$ cat config.mk
export PLATFORM = asap7
export DESIGN_NAME = trap_ctrl
export DESIGN_NICKNAME = d
export VERILOG_FILES = /design/src/rtl/trap_ctrl_pkg.sv /design/src/rtl/trap_ctrl_irq_sel.sv /design/src/rtl/trap_ctrl.sv
export SDC_FILE = /design/constraint.sdc
export NUM_CORES = 1
export LEC_CHECK = 0
export BUFFER_PORTS_ARGS = -buffer_cell BUFx2_ASAP7_75t_R
export CORE_MARGIN = 1
export CORE_UTILIZATION = 50
export CORNER = TC
export CTS_BUF_LIST = BUFx16f_ASAP7_75t_R
export CTS_CLUSTER_SIZE = 12
export DETAILED_ROUTE_END_ITERATION = 6
export PLACE_DENSITY_LB_ADDON = 0.08
export SYNTH_ARGS = -nofsm -noshare
export SYNTH_HDL_FRONTEND = slang
export SYNTH_HIERARCHICAL = 1
export SYNTH_MINIMUM_KEEP_SIZE = 0
export SYNTH_SLANG_ARGS = --single-unit
$ cat constraint.sdc
# times in ps, capacitances in fF
create_clock -name ctrl_clk -period 360 [get_ports ctrl_clk]
set_input_delay 72 -clock ctrl_clk [delete_from_list [all_inputs] [get_ports ctrl_clk]]
set_output_delay 72 -clock ctrl_clk [all_outputs]
set_load 1 [all_outputs]
$ cat src/rtl/trap_ctrl_pkg.sv
// Shared types and constants for the machine-mode trap sequencer.
// Optional mtval write-back is enabled by defining TRAP_CTRL_TVAL_EN.
package trap_ctrl_pkg;

  typedef enum logic [2:0] {
    ST_IDLE     = 3'd0,
    ST_DRAIN    = 3'd1,
    ST_COMMIT   = 3'd2,
    ST_TVAL     = 3'd3,
    ST_REDIRECT = 3'd4
  } state_e;

  typedef enum logic [1:0] {
    EV_NONE = 2'd0,
    EV_EXC  = 2'd1,
    EV_MRET = 2'd2,
    EV_IRQ  = 2'd3
  } event_e;

  localparam logic [11:0] CSR_ADDR_MTVAL = 12'h343;

  localparam logic [3:0] IRQ_CODE_EXT = 4'd11;
  localparam logic [3:0] IRQ_CODE_SW  = 4'd3;
  localparam logic [3:0] IRQ_CODE_TMR = 4'd7;

  // Bit positions inside irq_pend / csr_mxie
  localparam int IRQ_BIT_EXT = 2;
  localparam int IRQ_BIT_SW  = 1;
  localparam int IRQ_BIT_TMR = 0;

  localparam logic [1:0] MTVEC_MODE_DIRECT = 2'b00;

  // Any non-direct mtvec mode vectors interrupts; exceptions always use the base.
  function automatic logic [31:0] redirect_target(
    input event_e      kind,
    input logic [31:0] mtvec,
    input logic [31:0] mepc,
    input logic [3:0]  code
  );
    logic [31:0] base;
    base = {mtvec[31:2], 2'b00};
    if (kind == EV_MRET) return mepc;
    if (kind == EV_IRQ && mtvec[1:0] != MTVEC_MODE_DIRECT)
      return base + {26'd0, code, 2'b00};
    return base;
  endfunction

endpackage

$ cat src/rtl/trap_ctrl_irq_sel.sv
// Masked fixed-priority interrupt encoder: external > software > timer.
module trap_irq_sel
  import trap_ctrl_pkg::*;
(
  input  logic [2:0] i_irq_pend,
  input  logic [2:0] i_mxie,
  input  logic       i_mie,
  output logic       o_any,
  output logic [3:0] o_code
);

  logic [2:0] w_masked;

  assign w_masked = i_irq_pend & i_mxie & {3{i_mie}};
  assign o_any    = |w_masked;

  always_comb begin
    o_code = 4'd0;
    if (w_masked[IRQ_BIT_EXT])      o_code = IRQ_CODE_EXT;
    else if (w_masked[IRQ_BIT_SW])  o_code = IRQ_CODE_SW;
    else if (w_masked[IRQ_BIT_TMR]) o_code = IRQ_CODE_TMR;
  end

endmodule

$ cat src/rtl/trap_ctrl.sv
// Trap sequencer: arbitrates exceptions, mret and interrupts, drains the pipe,
// strobes the CSR file and redirects fetch. TRAP_CTRL_TVAL_EN adds the mtval write.
module trap_ctrl
  import trap_ctrl_pkg::*;
#(
  parameter int XLEN = 32
) (
  input  logic            ctrl_clk,
  input  logic            ctrl_reset_n,
  input  logic            exc_valid,
  input  logic [3:0]      exc_cause,
  input  logic [XLEN-1:0] exc_pc,
  input  logic [XLEN-1:0] exc_tval,
  input  logic            mret_valid,
  input  logic [XLEN-1:0] irq_pc,
  input  logic            pipe_idle,
  input  logic [2:0]      irq_pend,
  input  logic            csr_mie,
  input  logic [2:0]      csr_mxie,
  input  logic [XLEN-1:0] csr_mtvec,
  input  logic [XLEN-1:0] csr_mepc,
  input  logic            core_csr_wen,
  input  logic [11:0]     core_csr_waddr,
  input  logic [XLEN-1:0] core_csr_wdata,
  output logic            core_csr_ready,
  output logic            csr_wen,
  output logic [11:0]     csr_waddr,
  output logic [XLEN-1:0] csr_wdata,
  output logic            csr_trap,
  output logic            csr_mret,
  output logic [XLEN-1:0] csr_trap_pc,
  output logic [4:0]      csr_trap_info,
  output logic            stall,
  output logic            redirect_valid,
  output logic [XLEN-1:0] redirect_pc,
  output logic            ack
);

  state_e          r_state;
  event_e          r_kind;
  logic [3:0]      r_cause;
  logic [XLEN-1:0] r_pc;
  logic            r_csr_trap;
  logic            r_csr_mret;
  logic [XLEN-1:0] r_trap_pc;
  logic [4:0]      r_trap_info;
  logic            r_stall;
  logic            r_redirect_valid;
  logic [XLEN-1:0] r_redirect_pc;
  logic            r_ack;
  logic            r_tval_wen;

  logic            w_irq_any;
  logic [3:0]      w_irq_code;
  logic            w_idle;
  logic [XLEN-1:0] w_target;
  logic [XLEN-1:0] w_tval_data;

`ifdef TRAP_CTRL_TVAL_EN
  logic [XLEN-1:0] r_tval;
  logic [XLEN-1:0] r_target;
  assign w_tval_data = r_tval;
`else
  logic w_unused_tval;
  assign w_unused_tval = ^exc_tval;
  assign w_tval_data   = '0;
`endif

  trap_irq_sel u_irq_sel (
    .i_irq_pend (irq_pend),
    .i_mxie     (csr_mxie),
    .i_mie      (csr_mie),
    .o_any      (w_irq_any),
    .o_code     (w_irq_code)
  );

  // In COMMIT the interrupt code still sits in r_trap_info.
  assign w_target = redirect_target(r_kind, csr_mtvec, csr_mepc, r_trap_info[3:0]);

  always_ff @(posedge ctrl_clk or negedge ctrl_reset_n) begin
    if (!ctrl_reset_n) begin
      r_state          <= ST_IDLE;
      r_kind           <= EV_NONE;
      r_cause          <= '0;
      r_pc             <= '0;
      r_csr_trap       <= 1'b0;
      r_csr_mret       <= 1'b0;
      r_trap_pc        <= '0;
      r_trap_info      <= '0;
      r_stall          <= 1'b0;
      r_redirect_valid <= 1'b0;
      r_redirect_pc    <= '0;
      r_ack            <= 1'b0;
      r_tval_wen       <= 1'b0;
`ifdef TRAP_CTRL_TVAL_EN
      r_tval           <= '0;
      r_target         <= '0;
`endif
    end else begin
      r_csr_trap       <= 1'b0;
      r_csr_mret       <= 1'b0;
      r_trap_pc        <= '0;
      r_trap_info      <= '0;
      r_redirect_valid <= 1'b0;
      r_redirect_pc    <= '0;
      r_ack            <= 1'b0;
      r_tval_wen       <= 1'b0;
      case (r_state)
        ST_IDLE: begin
          if (exc_valid || mret_valid || w_irq_any) begin
            r_state <= ST_DRAIN;
            r_stall <= 1'b1;
          end
          if (exc_valid) begin
            r_kind  <= EV_EXC;
            r_cause <= exc_cause;
            r_pc    <= exc_pc;
`ifdef TRAP_CTRL_TVAL_EN
            r_tval  <= exc_tval;
`endif
          end else if (mret_valid) begin
            r_kind <= EV_MRET;
          end else if (w_irq_any) begin
            r_kind <= EV_IRQ;
          end
        end
        ST_DRAIN: begin
          // A pending interrupt never blocks a synchronous exception.
          if (r_kind == EV_IRQ && exc_valid) begin
            r_kind  <= EV_EXC;
            r_cause <= exc_cause;
            r_pc    <= exc_pc;
`ifdef TRAP_CTRL_TVAL_EN
            r_tval  <= exc_tval;
`endif
          end else if (r_kind == EV_IRQ && !w_irq_any) begin
            r_state <= ST_IDLE;
            r_stall <= 1'b0;
            r_kind  <= EV_NONE;
          end else if (pipe_idle) begin
            r_state    <= ST_COMMIT;
            r_csr_trap <= 1'b1;
            r_csr_mret <= (r_kind == EV_MRET);
            if (r_kind == EV_EXC) begin
              r_trap_pc   <= r_pc;
              r_trap_info <= {1'b0, r_cause};
            end else if (r_kind == EV_IRQ) begin
              r_pc        <= irq_pc;
              r_trap_pc   <= irq_pc;
              r_trap_info <= {1'b1, w_irq_code};
            end
          end
        end
        ST_COMMIT: begin
`ifdef TRAP_CTRL_TVAL_EN
          if (r_kind == EV_EXC) begin
            r_state    <= ST_TVAL;
            r_tval_wen <= 1'b1;
            r_target   <= w_target;
          end else begin
            r_state          <= ST_REDIRECT;
            r_redirect_valid <= 1'b1;
            r_redirect_pc    <= w_target;
            r_ack            <= (r_kind != EV_IRQ);
          end
`else
          r_state          <= ST_REDIRECT;
          r_redirect_valid <= 1'b1;
          r_redirect_pc    <= w_target;
          r_ack            <= (r_kind != EV_IRQ);
`endif
        end
        ST_TVAL: begin
          r_state          <= ST_REDIRECT;
          r_redirect_valid <= 1'b1;
`ifdef TRAP_CTRL_TVAL_EN
          r_redirect_pc    <= r_target;
`endif
          r_ack            <= (r_kind != EV_IRQ);
        end
        ST_REDIRECT: begin
          r_state <= ST_IDLE;
          r_stall <= 1'b0;
          r_kind  <= EV_NONE;
        end
        default: begin
          r_state <= ST_IDLE;
          r_stall <= 1'b0;
          r_kind  <= EV_NONE;
        end
      endcase
    end
  end

  // Core CSR writes own the port only while idle; otherwise only the mtval write uses it.
  assign w_idle         = (r_state == ST_IDLE);
  assign core_csr_ready = w_idle;
  assign csr_wen        = w_idle ? core_csr_wen   : r_tval_wen;
  assign csr_waddr      = w_idle ? core_csr_waddr : (r_tval_wen ? CSR_ADDR_MTVAL : 12'd0);
  assign csr_wdata      = w_idle ? core_csr_wdata : (r_tval_wen ? w_tval_data : '0);

  assign csr_trap       = r_csr_trap;
  assign csr_mret       = r_csr_mret;
  assign csr_trap_pc    = r_trap_pc;
  assign csr_trap_info  = r_trap_info;
  assign stall          = r_stall;
  assign redirect_valid = r_redirect_valid;
  assign redirect_pc    = r_redirect_pc;
  assign ack            = r_ack;

endmodule
* After elaboration in Yosys (flattened, before gate mapping)
Index checks and enable logic that the tools add are counted.
** Cells by class
- Shifts and indexed selects :: 0
- Bitwise gates (word level) :: 3
- Add/subtract/negate cells :: 1
- $lt $le $gt $ge :: 0
- Multiply operators :: 0
- Eq/ne operators :: 19
- Mux-type cells :: 61
- Reductions and logical operators :: 16
- Div/mod/pow operators :: 0
** Operators with widths (count)
- $mux W32 :: 18
- $pmux W32 S2 :: 1
- $add A32 B6 Y32 :: 1
- $mux W5 :: 6
- $ne A3 B3 Y1 const B :: 6
- $mux W1 :: 17
- $mux W4 :: 4
- $mux W3 :: 5
- $mux W12 :: 1
- $mux W2 :: 5
- $ne A2 B2 Y1 const B :: 5
- $pmux W3 S3 :: 1
- $reduce_and A3 Y1 :: 3
- $pmux W4 S2 :: 1
- $and A3 B3 Y3 :: 2
- $eq A3 B2 Y1 const B :: 2
- $pmux W2 S3 :: 1
- $reduce_and A6 Y1 :: 1
- $eq A2 B2 Y1 const B :: 2
- $ne A4 B4 Y1 const B :: 1
- $reduce_and A4 Y1 :: 1
- $reduce_bool A2 Y1 :: 2
- $eq A3 B1 Y1 const B :: 1
- $logic_and A1 B1 Y1 :: 3
- 9 further kinds :: 10
** Storage, ports and cells
- Bits in read-only memories :: 0
- Memories kept :: 0
- Bits in latches :: 0
- Input port bits :: 221
- Bits in registers :: 115
- Output and inout bits :: 120
- Word-level logic and storage cells :: 112
- Bits in writable memories :: 0

* Logic depth before layout (Yosys ltp)
Gate-level depths: netlist of the first run.
- Depth after elaboration :: 11
- Gate-level depth with buffers :: 10
- Gate-level depth less buffers :: 9

* Modules after synthesis
The synthesis of the first run kept the hierarchy.
** Modules (own cells, without submodules)
- trap_ctrl :: seq. area each 43.594 µm², times used 1, cells each 738, area an instance 98.721 µm²
- trap_irq_sel :: seq. area each 0.000 µm², times used 1, cells each 8, area an instance 0.744 µm²

* Worst setup path before layout of the first run
OpenSTA, ideal clock, no wires.
- Kind :: register to register
- Start :: reg r_trap_info[0], in the netlist csr_trap_info[0]
- End :: reg r_redirect_pc[24], in the netlist redirect_pc[24]
- Slack :: 40.2 ps
- Stages on the path, launching flop included :: 11
- Data arrival time :: 301.0 ps
- Path buffers :: 1
- Clock period less this slack :: 319.8 ps
- Setup time :: 18.8 ps
- Required time :: 341.2 ps
- Path through :: DFFASRHQNx1 INVx2 AND2x2 FAx1 INVx1 MAJx2 OA211x2 BUFx6f AND5x1 XOR2x1 OA21x2
** On the way
- Cells in the longest elaborated chain, start to end :: 5
** RTL lines
- start, declared :: line trap_ctrl.sv:46 : logic [4:0] r_trap_info;
- start signal, assigned :: line trap_ctrl.sv:146 : r_trap_info <= {1'b0, r_cause};
- start signal, assigned :: line trap_ctrl.sv:150 : r_trap_info <= {1'b1, w_irq_code};
- $add A32 B6 Y32 :: line trap_ctrl_pkg.sv:44 : return base + {26'd0, code, 2'b00};
- $mux W32 :: line trap_ctrl_pkg.sv:43 : if (kind == EV_IRQ && mtvec[1:0] != MTVEC_MODE_DIRECT)
- $mux W32 :: line trap_ctrl_pkg.sv:45 : return base;
- $mux W32 :: line trap_ctrl_pkg.sv:43
- $mux W32 :: line trap_ctrl.sv:108 : case (r_state)
- end signal, assigned :: line trap_ctrl.sv:169 : r_redirect_pc <= w_target;
- end, declared :: line trap_ctrl.sv:49 : logic [XLEN-1:0] r_redirect_pc;
No other way between the ends.
A chain may end at the register's enable or synchronous reset.

* Final worst setup path of the first run
- Start :: reg r_state[0]
- End :: out csr_waddr[4]
** On the way
- Cells in the longest elaborated chain, start to end :: 2
** RTL lines
- start, declared :: line trap_ctrl.sv:39 : state_e r_state;
- start signal, assigned :: line trap_ctrl.sv:82 : r_state <= ST_IDLE;
- start signal, assigned :: line trap_ctrl.sv:111 : r_state <= ST_DRAIN;
- start signal, assigned :: line trap_ctrl.sv:137 : r_state <= ST_IDLE;
- $logic_not A3 Y1 :: line trap_ctrl.sv:196 : assign w_idle = (r_state == ST_IDLE);
- $mux W12 :: line trap_ctrl.sv:199 : assign csr_waddr = w_idle ? core_csr_waddr : (r_tval_wen ? CSR_ADDR_MTVAL : 12'd0);
- end, declared :: line trap_ctrl.sv:27 : output logic [11:0] csr_waddr,
No other way between the ends.

==> metrics.csv, run 1 <==
metric;value;unit
overflow;0;
internal_power;1.146;mW
yosysMostFrequentCell;INVx1;
grt_pass1_vias;8008;
clk_pin_slew_worst_paths;12;ps
route.detailed.drc;0;
slew_headroom;0.5958;
reg2reg_from;r_kind[1];
seq_power_share;0.285;
clock_latency;60;ps
dpl_worst_slack;18.95;ps
first_iter_violations;263;
fin_crit;353.0;ps
finalWorstSetupSlack;6.962;ps
die_h;16.10;um
setup_viol;0;
dieArea;259.3;um2
grt_pass1_wl;3836;um
grt_usage;0.1135;
drive_gt1_frac;0.4533;
synth.yosys.seq_area_share;0.4383;
grt_max_degree;59;
syn_avg_cell_area;0.1333;um2
num_rows;51;
p_leak;109.0;nW
start_util;0.5145;
pwr-share-clk;0.303;
gp_congestion;0.5666;
via_per_inst;6.594;
portBuffers;308;
fin_nets;1387;
totalPowerFinal;1.813;mW
netlist-cell-type-count;39;
hold_viol;0;
required;288;ps
finish.utilization;0.7017;
p_sw;0.6668;mW
fmax;2833;MHz
root_buffer;BUFx16f;
dieWidth;16.10;um
core_region_area;193.3;um2
synthCells;746;
status;completed;
io_pins;341;
timing_worst_setup_path_type;register to primary output;
yosys_most_used_dff;DFFASRHQNx1;
cp.arrival;281;ps
rr_worst_depth;6;
yosysTopAreaCell;DFFASRHQNx1;
htreeDepth;4;
synth_top_area_frac;0.4383;
hold_buffers;0;
dp.final_hpwl;1876;um
wl_per_cell;1.898;um
via_count;8440;
drt-total-wl;2429;um
ff2ff_setup_slack;26;ps
syn_to_final_growth;36.38;%
start_kind;register;
whs;19.10;ps
maxCapViolations;0;
worst_pin_slew;129.3;ps
end_kind;primary output;
crit_fanout;48;
ys_async_sr_fraction;1.000;
period_share;0.9807;
rr_endpoint;r_pc[2];
ant_nets;0;
p_per_area;13360;nW/um2
cts_sinks;115;
ir_drop;5.742;mV
swShare;0.3678;
hp-class;primary input to asynchronous set/reset pin;
ys_ff_latch;115;
setup_tns;0;ps
cts_buffers;17;
synthTopCellsByCount;INVx1, DFFASRHQNx1, AND2x2;
antennaDiodeCount;0;
rsz0062_at_grt;no;
comb_power_share;0.413;
synth_warnings;33;
synth_area_leaders;DFFASRHQNx1, INVx1, OA211x2, AND2x2, AO21x1;
fin_skew;7.560;ps
cts_tree;built;
clockBufferDepth;2;
slew_violations;0;
dr.pass1.iters;4;
syn_area;99.47;um2
[layout by cell type (no fill, tap or decap), types with 2 or more instances in the layout]
master	netlist	routed
AND4x1	10	10
TIEHIx1	1	115
NOR2x1	43	43
BUFx3	9	12
CKINVDCx5p33	0	2
OAI21x1	4	4
INVx2	3	5
OR4x1	6	6
AND3x1	38	38
AND2x2	58	58
AND5x1	11	11
DFFASRHQNx1	115	115
OR3x1	16	16
OR5x1	3	3
INVx6	0	2
NAND3x1	3	3
AO21x1	49	49
BUFx16f	0	17
AOI21x1	35	35
AO32x1	3	3
NAND2x1	48	48
XOR2x1	4	4
AND4x2	5	5
XNOR2x2	2	2
INVx3	0	2
INVx1	132	133
INVx4	0	3
AO221x1	5	5
MAJx2	2	2
BUFx2	25	307
INVx5	0	3
XOR2x2	11	11
OA21x2	40	40
BUFx6f	4	7
OA211x2	49	49
[layer usage]
layer | vias up | wire (um) | global-route usage
M6 | 2 | 0 | 0
M7 | - | 0 | 0
M4 | 195 | 341 | 0.04785
M5 | 2 | 234 | 0.06739
M2 | 4335 | 817 | 0.2533
M1 | 3191 | - | -
M3 | 715 | 1035 | 0.1991
[kinds of logic (layout without fill, tap and decap cells)]
family                   after synthesis  count (layout)  synth area share
flip-flops                           115             115            0.4383
AO/OA/AOI/OAI                        189             189            0.2055
XOR/XNOR                              17              17           0.02800
buffers and inverters                176             494           0.09543
adder cells (fa/ha/maj)                3               3          0.004691
AND/OR/NAND/NOR                      245             245            0.2276
other                                  1             115         0.0004398
[metrics by stage]
| step | area (um2) | std cells |
|---|---|---|
| 6_report | 135.7 | 1280 |
| 5_1_grt | 135.7 | 1280 |
| 4_1_cts | 135.6 | 1280 |
| 3_5_place_dp | 128.2 | 1246 |
| 3_3_place_gp | 128.2 | 1246 |
| 2_1_floorplan | 104.5 | 860 |
[cell type report]
| type | instances | area [um2] |
|---|---|---|
| fillers | 1086 | 57.68 |
| clock buffers | 17 | 5.453 |
| clock inverters | 15 | 1.750 |
| repair buffers | 327 | 24.57 |
| inverters | 135 | 5.949 |
| flip-flops and latches | 115 | 43.59 |
| multi-input cells | 454 | 46.34 |
| tie cells | 115 | 5.030 |
| well taps | 102 | 2.974 |
[state kept, by name, summed over array words and instances (netlist names)]
| register | count |
|---|---|
| redirect_valid | 1 |
| csr_trap_pc | 32 |
| csr_mret | 1 |
| r_pc | 32 |
| redirect_pc | 32 |
| r_cause | 4 |
| csr_trap_info | 5 |
| stall | 1 |
| r_kind | 2 |
| csr_trap | 1 |
| r_state | 3 |
| ack | 1 |
[power by group through the flow]
stage	Combinational, mW	Sequential (mW)	Clock, mW
floorplan	0.562	0.516	0
global placement	0.736	0.522	0
detailed placement	0.741	0.524	0
CTS	0.751	0.517	0.552
global route	0.788	0.522	0.568
finish	0.748	0.516	0.549
[critical path, cell delays in order, from the launching register on]
cell         delay [ps]
DFFASRHQNx1          72
NAND3x1              31
INVx1                14
BUFx4f               38
AND2x2               36
BUFx2                20
[what timing repair did]
item | in CTS | in global routing
resized for setup | 1 | 1
pin swaps | 1 | 0
gates cloned | 0 | 0
setup buffers | 2 | 0
endpoints found under the setup margin | 46 | 45
[worst max path at each step]
stage / startpoint / end / slack, ps
final: r_state[0] / csr_waddr[4] / 7
after global routing: r_state[0] / csr_wdata[0] / 2
after CTS: r_state[0] / csr_wdata[14] / 0.7
after detailed placement: csr_mtvec[2] / redirect_pc[22] / 19
after global placement: csr_mtvec[2] / redirect_pc[22] / 22
after floorplan: csr_trap_info[0] / redirect_pc[24] / 40
Note: power is estimated with default switching activity, not from simulation.
==> run 2: changes to the inputs <==
--- a/config.mk
+++ b/config.mk
@@ -7,7 +7,7 @@
 export LEC_CHECK = 0
 export BUFFER_PORTS_ARGS = -buffer_cell BUFx2_ASAP7_75t_R
 export CORE_MARGIN = 1
-export CORE_UTILIZATION = 50
+export CORE_UTILIZATION = 51
 export CORNER = TC
 export CTS_BUF_LIST = BUFx16f_ASAP7_75t_R
 export CTS_CLUSTER_SIZE = 12
==> constraint.sdc (replaced) <==
# times in ps, capacitances in fF
create_clock -name ctrl_clk -period 420 [get_ports ctrl_clk]
set_input_delay 84 -clock ctrl_clk [delete_from_list [all_inputs] [get_ports ctrl_clk]]
set_output_delay 84 -clock ctrl_clk [all_outputs]
set_load 1 [all_outputs]
==> metrics.csv, run 2 (same netlist as run 1, synthesis figures left out) <==
metric;value;unit;change
root_buffer;BUFx16f;;
cts_buffers;17;;unchanged
grt_pass1_vias;7778;;-2.9%
hold_buffers;0;;unchanged
cts_setup_buffers;0;;-2
worst_pin_slew;167.4;ps;+38.03 ps
start_kind;register;;
internal_power;0.9741;mW;-15%
dr.pass1.iters;4;;unchanged
first_iter_violations;288;;+9.5%
portBuffers;308;;unchanged
mostFrequentLayoutCell;BUFx2;;
rr_endpoint;r_pc[2];;
worstSetupEndpoint;csr_wdata[17];;
via_per_inst;6.585;;-0.14%
cts_tree;built;;
fin_crit;407.1;ps;
grtUsagem4;0.05202;;+0.004171
end_kind;primary output;;
core_region_area;191.8;um2;-0.77%
p_sw;0.5697;mW;-15%
cts_resized;0;;-1
busiest_layer;M2;;
comb_power_share;0.407;;-0.006
hold_viol;0;;unchanged
slew_headroom;0.4770;;-0.1188
ff2ff_setup_slack;52;ps;+26 ps
fin_skew;5.475;ps;-2.085 ps
num_rows;51;;unchanged
final_cells;1271;;-0.70%
clockBufferDepth;2;;unchanged
cp.arrival;323;ps;+42 ps
clk_pin_slew_worst_paths;11;ps;about the same
antennaDiodeCount;0;;unchanged
die_h;15.97;um;-0.86%
timing_worst_setup_path_type;register to primary output;;
swShare;0.3690;;+0.001175
fillers;1055;;-2.9%
wl_per_cell;1.909;um;+0.58%
dieWidth;15.97;um;-0.86%
clock_latency;58;ps;-2 ps
crit_fanout;46;;-4.2%
drt-total-wl;2426;um;-0.12%
m2_usage;0.2591;;+0.005786
p_per_area;11450;nW/um2;-14%
slew_violations;0;;unchanged
gp_congestion;0.5673;;+0.12%
start_util;0.5185;;+0.003988
ant_nets;0;;unchanged
fin_nets;1379;;-0.58%
via_count;8369;;-0.84%
rr_worst_depth;7;;+1
dp_cells;1240;;-0.48%
grt_usage;0.1148;;+0.001245
dp.final_hpwl;1850;um;-1.4%
setup_viol;0;;unchanged
reg2reg_from;r_state[0];;
drive_gt1_frac;0.4508;;-0.002498
io_pins;341;;unchanged
rsz0062_at_grt;no;;
hp-class;primary input to asynchronous set/reset pin;;
htreeDepth;4;;unchanged
overflow;0;;unchanged
required;336;ps;+48 ps
crit_path_start;r_state[2];;
status;completed;;
maxCapViolations;0;;unchanged
syn_to_final_growth;35.56;%;
cts_sinks;115;;unchanged
fmax;2456;MHz;
grt_max_degree;65;;+10%
period_share;0.9693;;
p_leak;107.2;nW;-1.6%
pwr-share-clk;0.304;;about the same
use_m3;0.1996;;+0.0004808
setup_tns;0;ps;unchanged
ir_drop;4.677;mV;-19%
final_cell_mix;BUFx2, INVx1, DFFASRHQNx1, TIEHIx1, AND2x2;;
route.detailed.drc;0;;unchanged
grt_pass1_wl;3825;um;-0.29%
dieArea;254.9;um2;-1.7%
seq_power_share;0.289;;+0.004
## run 2: layout make-up
cell class	instances	area [um2]	area share
Inverter	135	5.949	0.04412
Multi-Input combinational cell	454	46.47	0.3446
Tie cell	115	5.030	0.03731
Tap cell	102	2.974	0.02206
Timing Repair Buffer	319	23.66	0.1755
Clock inverter	14	1.706	0.01265
Sequential cell	115	43.59	0.3233
Clock buffer	17	5.453	0.04044
## run 2: how the worst min path moves through the flow
stage	slack (ps)	endpoint	from
3_5_place_dp	60	r_pc[9]	r_pc[9]
3_3_place_gp	59	r_pc[7]	r_pc[7]
6_report	33	r_pc[5]	ctrl_reset_n
4_1_cts	34	r_pc[5]	ctrl_reset_n
2_1_floorplan	58	r_pc[10]	r_pc[10]
5_1_grt	32	r_pc[5]	ctrl_reset_n
## run 2: worst max-delay path, stage by stage (launching register included)
cell	delay (ps)
DFFASRHQNx1	84
NAND3x2	41
INVx1	21
BUFx3	47
AND2x2	39
BUFx2	20
## run 2: per-layer routing
metal / share of wire / wire length [um]
M7: 0 / 0
M6: 0 / 0
M5: 0.083 / 201
M4: 0.15 / 360
M3: 0.43 / 1042
M2: 0.34 / 821
## run 2: power by group through the flow
stage | clock network [mW] | registers [mW] | logic (mW)
6_report | 0.469 | 0.446 | 0.629
4_1_cts | 0.471 | 0.445 | 0.630
5_1_grt | 0.483 | 0.451 | 0.663
3_5_place_dp | 0 | 0.450 | 0.627
3_3_place_gp | 0 | 0.448 | 0.623
2_1_floorplan | 0 | 0.442 | 0.482
## run 2: stage by stage
step	hold slack (ps)	setup WS, ps	cell area [um2]	total power, mW	util
6_report	33.04	12.88	134.8	1.544	0.7028
5_1_grt	31.77	2.103	134.8	1.597	0.7028
3_5_place_dp	59.90	66.06	127.5	1.076	0.6648
3_3_place_gp	59.38	68.81	127.5	1.071	0.6648
4_1_cts	34.06	4.503	134.7	1.546	0.7022
2_1_floorplan	58.21	96.72	104.5	0.9243	-
==> run 3: changes to the inputs <==
--- a/config.mk
+++ b/config.mk
@@ -7,7 +7,7 @@
 export LEC_CHECK = 0
 export BUFFER_PORTS_ARGS = -buffer_cell BUFx2_ASAP7_75t_R
 export CORE_MARGIN = 1
-export CORE_UTILIZATION = 51
+export CORE_UTILIZATION = 50
 export CORNER = TC
 export CTS_BUF_LIST = BUFx16f_ASAP7_75t_R
 export CTS_CLUSTER_SIZE = 12
==> constraint.sdc (replaced) <==
# times in ps, capacitances in fF
create_clock -name ctrl_clk -period 460 [get_ports ctrl_clk]
set_input_delay 92 -clock ctrl_clk [delete_from_list [all_inputs] [get_ports ctrl_clk]]
set_output_delay 92 -clock ctrl_clk [all_outputs]
set_load 1 [all_outputs]
==> metrics.csv, run 3 (same netlist as run 1, synthesis figures left out) <==
metric;value;unit;change
io_pins;341;;unchanged
dpl_cell_area;127.3;um2;-0.16%
max_stage_delay;79;ps;-5 ps
via_count;8393;;+0.29%
dr.pass1.iters;4;;unchanged
cpMaxStageDelayCell;DFFASRHQNx1;;
slew_headroom;0.4898;;+0.01281
dieArea;259.3;um2;+1.7%
slew_violations;0;;unchanged
ir_drop;4.446;mV;-4.9%
timing_worst_setup_path_type;register to primary output;;
hold_buffers;0;;unchanged
wl_m2;803;um;-2.2%
mostFrequentLayoutCell;BUFx2;;
maxCapViolations;0;;unchanged
dr_wl_m3;1063;um;+2.0%
cp.arrival;327;ps;+4 ps
finish.utilization;0.6948;;-0.008046
cts_buffers;17;;unchanged
hp-class;primary input to asynchronous set/reset pin;;
grt_max_degree;69;;+6.2%
route.detailed.drc;0;;unchanged
end_kind;primary output;;
grt_pass1_wl;3829;um;+0.10%
clock_latency;61;ps;+2 ps
finalInstanceArea;134.3;um2;-0.38%
core_region_area;193.3;um2;+0.78%
num_rows;51;;unchanged
drt-total-wl;2440;um;+0.58%
totalPowerFinal;1.407;mW;-8.9%
fin_skew;7.224;ps;+1.748 ps
required;368;ps;+32 ps
start_util;0.5145;;-0.003988
fmax;2386;MHz;
dp.final_hpwl;1862;um;+0.63%
via_per_inst;6.619;;+0.52%
clockBufferDepth;2;;unchanged
crit_path_start;r_state[2];;
reg2reg_from;r_kind[1];;
p_leak;106.8;nW;-0.31%
cts_tree;built;;
setup_tns;0;ps;unchanged
overflow;0;;unchanged
grt_pass1_vias;8008;;+3.0%
grt_usage;0.1140;;-0.0007331
rsz0062_at_grt;no;;
ant_nets;0;;unchanged
crit_family;simple AND/OR/NAND/NOR gates;;
cts_sinks;115;;unchanged
first_iter_violations;217;;-25%
hold_viol;0;;unchanged
p_per_area;10470;nW/um2;-8.5%
dieWidth;16.10;um;+0.87%
syn_to_final_growth;35.05;%;
wl_per_cell;1.924;um;+0.82%
period_share;0.9110;;
path_buf_inv;3;;unchanged
root_buffer;BUFx16f;;
worst_pin_slew;163.3;ps;-4.098 ps
fillers;1169;;+11%
crit_fanout;47;;+2.2%
start_kind;register;;
clk_pin_slew_worst_paths;11;ps;about the same
die_h;16.10;um;+0.87%
antennaDiodeCount;0;;unchanged
fin_crit;419.1;ps;
htreeDepth;4;;unchanged
route.m4.wl;352;um;-2.2%
portBuffers;308;;unchanged
final_cell_mix;BUFx2, INVx1, DFFASRHQNx1, TIEHIx1, AND2x2;;
fin_nets;1376;;-0.22%
cts_setup_buffers;0;;unchanged
cp_cell_sequence;NAND3x1, INVx1, BUFx3, AND2x2, BUFx2;;
status;completed;;
cts_resized;0;;unchanged
drive_gt1_frac;0.4485;;-0.002271
setup_viol;0;;unchanged
gp_congestion;0.5694;;+0.37%
-- run 3: metrics by stage --
step / hold slack (ps) / setup slack (ps) / std cells
after floorplan: 58.21 / 128.7 / 860
after global placement: 59.40 / 98.22 / 1237
after detailed placement: 59.91 / 96.99 / 1237
after CTS: 48.51 / 40.80 / 1268
after global routing: 47.12 / 29.08 / 1268
final: 47.28 / 40.94 / 1268
-- run 3: power breakdown --
part / switching (mW) / total [mW] / leakage, nW / internal [mW]
registers: 0.0583 / 0.406 / 18.2 / 0.347
logic: 0.300 / 0.571 / 78.4 / 0.271
clock network: 0.162 / 0.430 / 10.3 / 0.268
-- run 3: worst paths after layout --
| path | cells past startpoint | end | slack, ps |
|---|---|---|---|
| worst max-delay path | 5 | csr_waddr[1] | 41 |
| worst min-delay path | 1 | csr_trap_pc[5] | 47 |
| worst max register to register | 6 | r_pc[10] | 90 |
| worst min register to register | 1 | r_pc[13] | 59 |
| max in group asynchronous | 2 | redirect_pc[5] | 280 |
| min in group ctrl_clk | 2 | redirect_pc[1] | 50 |
-- run 3: routing by layer --
layer,GRT usage,vias up
M7,0,-
M6,0,2
M5,0.06257,4
M4,0.05535,197
M3,0.2018,677
M2,0.2500,4344
M1,-,3169
-- run 3: area by class of cell --
type	instances	area (um2)	share of cell area
tap	102	2.974	0.02214
clock inverter	14	1.531	0.01140
sequential	115	43.59	0.3245
multi-input combinational	454	46.34	0.3449
clock buffer	17	5.453	0.04059
tie	115	5.030	0.03745
inverter	135	5.949	0.04429
timing repair buffer	316	23.46	0.1746
